==> src/rtl/dft_pkg.sv <==
// Shared constants and the elaboration-time twiddle generator for the single-bin DFT engine.
// Twiddles are built with fixed-point Taylor series so no real arithmetic reaches the netlist.
package dft_pkg;

  typedef logic [1:0] state_t;

  localparam state_t ST_IDLE  = 2'd0;
  localparam state_t ST_ACCUM = 2'd1;
  localparam state_t ST_ROUND = 2'd2;
  localparam state_t ST_DONE  = 2'd3;

  // Twiddles need two bits above FRAC: one for the value 1.0 and one for sign.
  localparam int TW_GUARD = 2;

  localparam longint TWO_PI_Q30 = 64'sd6746518852;

  function automatic longint roundQ30(input longint v, input int frac);
    longint mag;
    mag = (v < 0) ? -v : v;
    mag = ((mag <<< frac) + (64'sd1 <<< 29)) >>> 30;
    return (v < 0) ? -mag : mag;
  endfunction

  // Only the first quadrant is evaluated; the other three are exact sign/swap
  // copies of it, which guarantees W[m+N/2] = -W[m] bit for bit.
  function automatic int twiddleVal(input int m, input int n, input int frac, input bit wantSin);
    int     quarter;
    int     mm;
    int     q;
    int     r;
    longint a;
    longint a2;
    longint term;
    longint sinV;
    longint cosV;
    longint cr;
    longint sr;
    longint res;
    quarter = n / 4;
    mm      = m % n;
    q       = mm / quarter;
    r       = mm % quarter;
    a       = (TWO_PI_Q30 * longint'(r)) / longint'(n);
    a2      = (a * a) >>> 30;
    sinV    = 0;
    cosV    = 0;
    term    = a;
    for (int i = 1; i <= 12; i++) begin
      sinV += term;
      term  = -(((term * a2) >>> 30) / longint'((2 * i) * (2 * i + 1)));
    end
    term = 64'sd1 <<< 30;
    for (int i = 1; i <= 12; i++) begin
      cosV += term;
      term  = -(((term * a2) >>> 30) / longint'((2 * i - 1) * (2 * i)));
    end
    cr = roundQ30(cosV, frac);
    sr = roundQ30(sinV, frac);
    case (q)
      0:       res = wantSin ? sr  : cr;
      1:       res = wantSin ? cr  : -sr;
      2:       res = wantSin ? -sr : -cr;
      default: res = wantSin ? -cr : sr;
    endcase
    return int'(res);
  endfunction

endpackage

==> src/rtl/dft_twiddle_rom.sv <==
// Combinational twiddle lookup: c + j*s = exp(j*2*pi*index/SAMPLES) scaled by 2^FRAC.
module dft_twiddle_rom
  import dft_pkg::*;
#(
  parameter int SAMPLES = 32,
  parameter int FRAC    = 8
) (
  input  logic        [$clog2(SAMPLES)-1:0] index,
  output logic signed [FRAC+TW_GUARD-1:0]   c,
  output logic signed [FRAC+TW_GUARD-1:0]   s
);

  localparam int TW = FRAC + TW_GUARD;

  logic signed [TW-1:0] cosTab [SAMPLES];
  logic signed [TW-1:0] sinTab [SAMPLES];

  for (genvar m = 0; m < SAMPLES; m++) begin : gTab
    localparam int CV = twiddleVal(m, SAMPLES, FRAC, 1'b0);
    localparam int SV = twiddleVal(m, SAMPLES, FRAC, 1'b1);
    assign cosTab[m] = TW'(CV);
    assign sinTab[m] = TW'(SV);
  end

  assign c = cosTab[index];
  assign s = sinTab[index];

endmodule

==> src/rtl/dft_point.sv <==
// Computes one DFT/IDFT bin X[k] over a parallel input vector, one complex MAC per cycle,
// then rounds and saturates the wide accumulator into WIDTH-bit results.
module dft_point
  import dft_pkg::*;
#(
  parameter int WIDTH     = 24,
  parameter int FRAC      = 8,
  parameter int SAMPLES   = 32,
  parameter int SCALE_INV = 1
) (
  input  logic                                 clk,
  input  logic                                 reset,
  input  logic                                 start,
  input  logic                                 inverse,
  input  logic [$clog2(SAMPLES)-1:0]           dft_idx,
  input  logic [SAMPLES-1:0][WIDTH-1:0]        src_real,
  input  logic [SAMPLES-1:0][WIDTH-1:0]        src_imag,
  output logic                                 busy,
  output logic                                 ready,
  output logic [WIDTH-1:0]                     dft_real,
  output logic [WIDTH-1:0]                     dft_imag
);

  localparam int IDXW      = $clog2(SAMPLES);
  localparam int TW        = FRAC + TW_GUARD;
  localparam int PRODW     = WIDTH + TW;
  localparam int ACCW      = WIDTH + FRAC + 2 + IDXW;
  localparam int SHIFT_FWD = FRAC;
  localparam int SHIFT_INV = FRAC + ((SCALE_INV == 1) ? IDXW : 0);

  localparam logic signed [ACCW:0] RND_BIAS = (ACCW + 1)'(1) << (FRAC - 1);
  localparam logic signed [ACCW:0] SAT_MAX  = {{(ACCW - WIDTH + 2){1'b0}}, {(WIDTH - 1){1'b1}}};
  localparam logic signed [ACCW:0] SAT_MIN  = ~SAT_MAX;

  state_t                   stateQ, stateD;
  logic        [IDXW-1:0]   kQ, kD;
  logic                     invQ, invD;
  logic        [IDXW-1:0]   nQ, nD;
  logic        [IDXW-1:0]   twQ, twD;
  logic signed [ACCW-1:0]   accReQ, accReD;
  logic signed [ACCW-1:0]   accImQ, accImD;
  logic        [WIDTH-1:0]  outReQ, outReD;
  logic        [WIDTH-1:0]  outImQ, outImD;

  logic signed [WIDTH-1:0]  xRe, xIm;
  logic signed [TW-1:0]     twC, twS, sEff;
  logic signed [PRODW-1:0]  pA, pB, pC, pD;
  logic signed [ACCW-1:0]   sumRe, sumIm;
  logic signed [ACCW:0]     biasRe, biasIm, shRe, shIm;
  logic        [WIDTH-1:0]  rndRe, rndIm;

  dft_twiddle_rom #(
    .SAMPLES (SAMPLES),
    .FRAC    (FRAC)
  ) uRom (
    .index (twQ),
    .c     (twC),
    .s     (twS)
  );

  // Forward uses conj(W), i.e. the sine term negated; the MAC itself is shared.
  assign xRe  = src_real[nQ];
  assign xIm  = src_imag[nQ];
  assign sEff = invQ ? twS : -twS;

  assign pA = PRODW'(xRe) * PRODW'(twC);
  assign pB = PRODW'(xIm) * PRODW'(sEff);
  assign pC = PRODW'(xIm) * PRODW'(twC);
  assign pD = PRODW'(xRe) * PRODW'(sEff);

  assign sumRe = accReQ + ACCW'(pA) - ACCW'(pB);
  assign sumIm = accImQ + ACCW'(pC) + ACCW'(pD);

  function automatic logic [WIDTH-1:0] saturate(input logic signed [ACCW:0] v);
    if (v > SAT_MAX) begin
      return {1'b0, {(WIDTH - 1){1'b1}}};
    end else if (v < SAT_MIN) begin
      return {1'b1, {(WIDTH - 1){1'b0}}};
    end
    return v[WIDTH-1:0];
  endfunction

  // Round half up, then drop FRAC bits (plus log2(N) for a scaled inverse).
  always_comb begin
    biasRe = {accReQ[ACCW-1], accReQ} + RND_BIAS;
    biasIm = {accImQ[ACCW-1], accImQ} + RND_BIAS;
    shRe   = invQ ? (biasRe >>> SHIFT_INV) : (biasRe >>> SHIFT_FWD);
    shIm   = invQ ? (biasIm >>> SHIFT_INV) : (biasIm >>> SHIFT_FWD);
    rndRe  = saturate(shRe);
    rndIm  = saturate(shIm);
  end

  always_comb begin
    stateD = stateQ;
    kD     = kQ;
    invD   = invQ;
    nD     = nQ;
    twD    = twQ;
    accReD = accReQ;
    accImD = accImQ;
    outReD = outReQ;
    outImD = outImQ;
    case (stateQ)
      ST_IDLE, ST_DONE: begin
        if (start) begin
          kD     = dft_idx;
          invD   = inverse;
          nD     = '0;
          twD    = '0;
          accReD = '0;
          accImD = '0;
          stateD = ST_ACCUM;
        end
      end
      ST_ACCUM: begin
        accReD = sumRe;
        accImD = sumIm;
        nD     = nQ + IDXW'(1);
        twD    = twQ + kQ;
        if (nQ == IDXW'(SAMPLES - 1)) begin
          stateD = ST_ROUND;
        end
      end
      ST_ROUND: begin
        outReD = rndRe;
        outImD = rndIm;
        stateD = ST_DONE;
      end
      default: stateD = ST_IDLE;
    endcase
  end

  always_ff @(posedge clk or posedge reset) begin
    if (reset) begin
      stateQ <= ST_IDLE;
      kQ     <= '0;
      invQ   <= 1'b0;
      nQ     <= '0;
      twQ    <= '0;
      accReQ <= '0;
      accImQ <= '0;
      outReQ <= '0;
      outImQ <= '0;
    end else begin
      stateQ <= stateD;
      kQ     <= kD;
      invQ   <= invD;
      nQ     <= nD;
      twQ    <= twD;
      accReQ <= accReD;
      accImQ <= accImD;
      outReQ <= outReD;
      outImQ <= outImD;
    end
  end

  assign busy     = (stateQ == ST_ACCUM) || (stateQ == ST_ROUND);
  assign ready    = (stateQ == ST_DONE);
  assign dft_real = outReQ;
  assign dft_imag = outImQ;

endmodule

==> config.mk <==
export PLATFORM = asap7
export DESIGN_NAME = dft_point
export DESIGN_NICKNAME = d
export VERILOG_FILES = /design/src/rtl/dft_pkg.sv /design/src/rtl/dft_twiddle_rom.sv /design/src/rtl/dft_point.sv
export SDC_FILE = /design/constraint.sdc
export NUM_CORES = 2
export LEC_CHECK = 0
export BUFFER_PORTS_ARGS = -buffer_cell BUFx2_ASAP7_75t_R
export CELL_PAD_IN_SITES_DETAIL_PLACEMENT = 2
export CELL_PAD_IN_SITES_GLOBAL_PLACEMENT = 2
export CORE_AREA = 1 1 53.6 53.8
export CORNER = BC
export CTS_CLUSTER_DIAMETER = 5
export CTS_CLUSTER_SIZE = 14
export DETAILED_ROUTE_END_ITERATION = 16
export DIE_AREA = 0 0 54.6 54.8
export GPL_TIMING_DRIVEN = 0
export PLACE_DENSITY_LB_ADDON = 0.1
export REMOVE_ABC_BUFFERS = 1
export SLEW_MARGIN = 5
export SYNTH_ARGS = -nofsm -noshare
export SYNTH_HDL_FRONTEND = slang
export SYNTH_SLANG_ARGS = --single-unit
==> constraint.sdc <==
# times in ps, capacitances in fF
create_clock -name clk -period 1570 [get_ports clk]
set_input_delay 314 -clock clk [delete_from_list [all_inputs] [get_ports clk]]
set_output_delay 314 -clock clk [all_outputs]
set_load 0.5 [all_outputs]
==> out/metrics.cfg <==
[status]
run_status = completed

[place]
place_hpwl_mm = 32.9
place.gp.congestion = 0.608
io_buffers = 1594
place.detailed.instances = 10600

[die]
die-height_um = 54.8
die_area_mm2 = 0.00299
initial_standard_cell_utilization_of_the_core_pct = 32.7
io-pin-count = 1595
design.core.area_mm2 = 0.00277
die_width_um = 54.6
rows = 195

[layout]
synth_to_layout_area_growth_pct = 16.5
antennaDiodeCount = 0
final_util_pct = 38.1
final_layout_size_suffix_gt1_share_pct = 41.9
nNetsFinal = 12500
post_layout_nonfiller_instances = 10600

[detailed_routing]
detail_route.vias_per_cell = 7.70
wl_per_cell_um = 3.65
via_count = 81600
detail_route.iter0.violations = 1579
drc_errors = 0
drt-pass1-iter-count = 4
drtAntennaViolNets = 0
routed_wirelength_mm = 38.7

[timing]
max_slew.worst_pin.slew_ps = 313
final.hold.worst_slack_ps = 39.6
normalized_max_slew_margin_pct = 2.09
max_slew_vio_count = 0
timing.final.crit_share_pct = 93.0
setup-violations-final = 0
max_freq_mhz = 685
totalNegativeSetupSlack_ps = 0
fin_worst_skew_ps = 14.8
period_needed_ps = 1461
finalHoldViolations = 0
grt_setup_unrepaired = no

[grt]
first_global_vias = 81200
gr-total-overflow = 0
grt_use_total_pct = 15.3
first_pass_grt_wire_length_mm = 54.4
grt_start_max_net_pins = 66

[synth]
async_flop_share_pct = 100
synth_cell_types = 47
synth_seq_area_share_pct = 6.03
yosysWarnings = 1
netlist_top_cells_count = 1678 x INVx1, 1119 x AND2x2, 1114 x AO21x1, 989 x FAx1, 730 x NAND2x1
synth.cell_area_um2 = 905
synth_cells = 8677
synth_top_cell_area_share_pct = 22.3
yosysTopAreaCell = FAx1
leading_cell_type_by_number_of_instances_after_synthesis = INVx1
synthTopCellsByArea = FAx1 22%, AND2x2 11%, AO21x1 11%
syn_avg_cell_area_um2 = 0.104
postSynthRegisterBits = 144
ys.flop_type = DFFASRHQNx1

[worst_setup_path]
timing.critical_path.to_type = flop
crit_type = flop to flop
slack_of_the_worst_reg_to_reg_path_ps = 109
crit_fanout = 65
slowest_delay_ps = 81
data_arrival_time_of_the_critical_path_ps = 1516
cpMaxStageDelayCell = DFFASRHQNx1
critPathLaunchType = flop
cp_common_cell = FAx1
crit_required_ps = 1625

[clock_network]
cts_hold_buffers = 0
tritoncts = built
clkSinkCount = 144
cts_root_buffer = BUFx16f
clk_transition_reported_paths_ps = 11
cts_buffer_depth = 2
post_cts_repair_setup_buffers = 0
post_cts.resized_instances = 0
cts_htree_levels = 4
clk_latency_ps = 66
number_of_buffers_created_by_cts = 17

[job]
max_cap_violation_count = 0

[min_path]
min-delay-path-class = flop to flop

==> worst paths after layout <==
kind | to | cells after the start | start
max | accImQ[38] | 41 | nQ[0]
min | dft_imag[21] | 1 | dft_imag[21]
max reg2reg | accImQ[38] | 41 | nQ[0]
min reg2reg | dft_imag[21] | 1 | dft_imag[21]
max in group asynchronous | accImQ[24] | 4 | reset
min in group asynchronous | dft_real[21] | 2 | reset
==> metal layers <==
metal | track usage, % | wire [µm] | vias up
M5 | 7.25 | 3100 | 28
M1 | - | - | 27500
M4 | 6.65 | 4280 | 1423
M2 | 32.7 | 13800 | 47700
M6 | 0.0698 | 24 | 10
M3 | 28.8 | 17400 | 4880
M7 | 0.0347 | 14 | -
==> worst max-delay path: cells and delay by family (launching register included) <==
kind	cells	cell delay, ps
buffers and inverters	15	338
AOI/OAI and AO/OA	14	336
adders and majority gates	7	312
and+or+nand+nor	4	148
DFF	1	81
xor gates and xnor gates	1	35
==> per-stage QoR <==
step | setup slack (ps) | cell area [µm²]
after floorplan | -7886 | 866
after global placement | -13640 | 999
after detailed placement | 231 | 1040
after CTS | 227 | 1050
after global routing | 75.3 | 1050
final | 109 | 1050
==> flip-flops by register name, summed over array words and instances, names as in the netlist <==
name / count
accImQ: 39
dft_imag: 24
kQ: 5
dft_real: 24
nQ: 5
invQ: 1
accReQ: 39
stateQ: 2
twQ: 5
==> cell usage in the layout (no fill, tap or decap), types with 16 or more instances in the layout <==
cell         Yosys  layout
BUFx12f          1      65
AO221x1         35      34
FAx1           989     989
BUFx24           0      16
OA211x2        301     301
BUFx16f          0      55
OA22x2          17      17
OAI22x1         54      54
INVx1         1678    1672
OAI21x1        162     162
TIEHIx1          1     144
XNOR2x2        279     279
BUFx6f           3      25
OR2x2          206     206
BUFx10           0      22
AO21x1        1114    1111
AND3x1         102     102
AND2x2        1119    1119
BUFx2          601    1594
NAND2x1        730     728
MAJx2           94      94
NOR2x1         146     145
AO32x1          42      42
DFFASRHQNx1    144     144
OR3x1          285     285
OA21x2         174     174
XOR2x2         148     148
AOI21x1        135     135
==> final cells by class <==
cell class	count	area, µm²
sequential	144	54.6
fill	18500	1710
tap	587	17.1
timing repair buffer	1771	161
inverter	1678	73.6
multi-input combinational	6242	732
clock inverter	13	1.88
clock buffer	18	7.55
tie	144	6.30
==> logic make-up after synthesis <==
logic type	share of synthesized area, %
other	0.00483
XOR/XNOR	7.63
flip-flops	6.03
AND/OR/NAND/NOR	25.7
AO/OA/AOI/OAI	23.9
adder cells (fa/ha/maj)	23.7
buffers and inverters	13.1
Power is not shown: default switching activity piles up to over one toggle a cycle in this logic, so the estimate is an artifact.
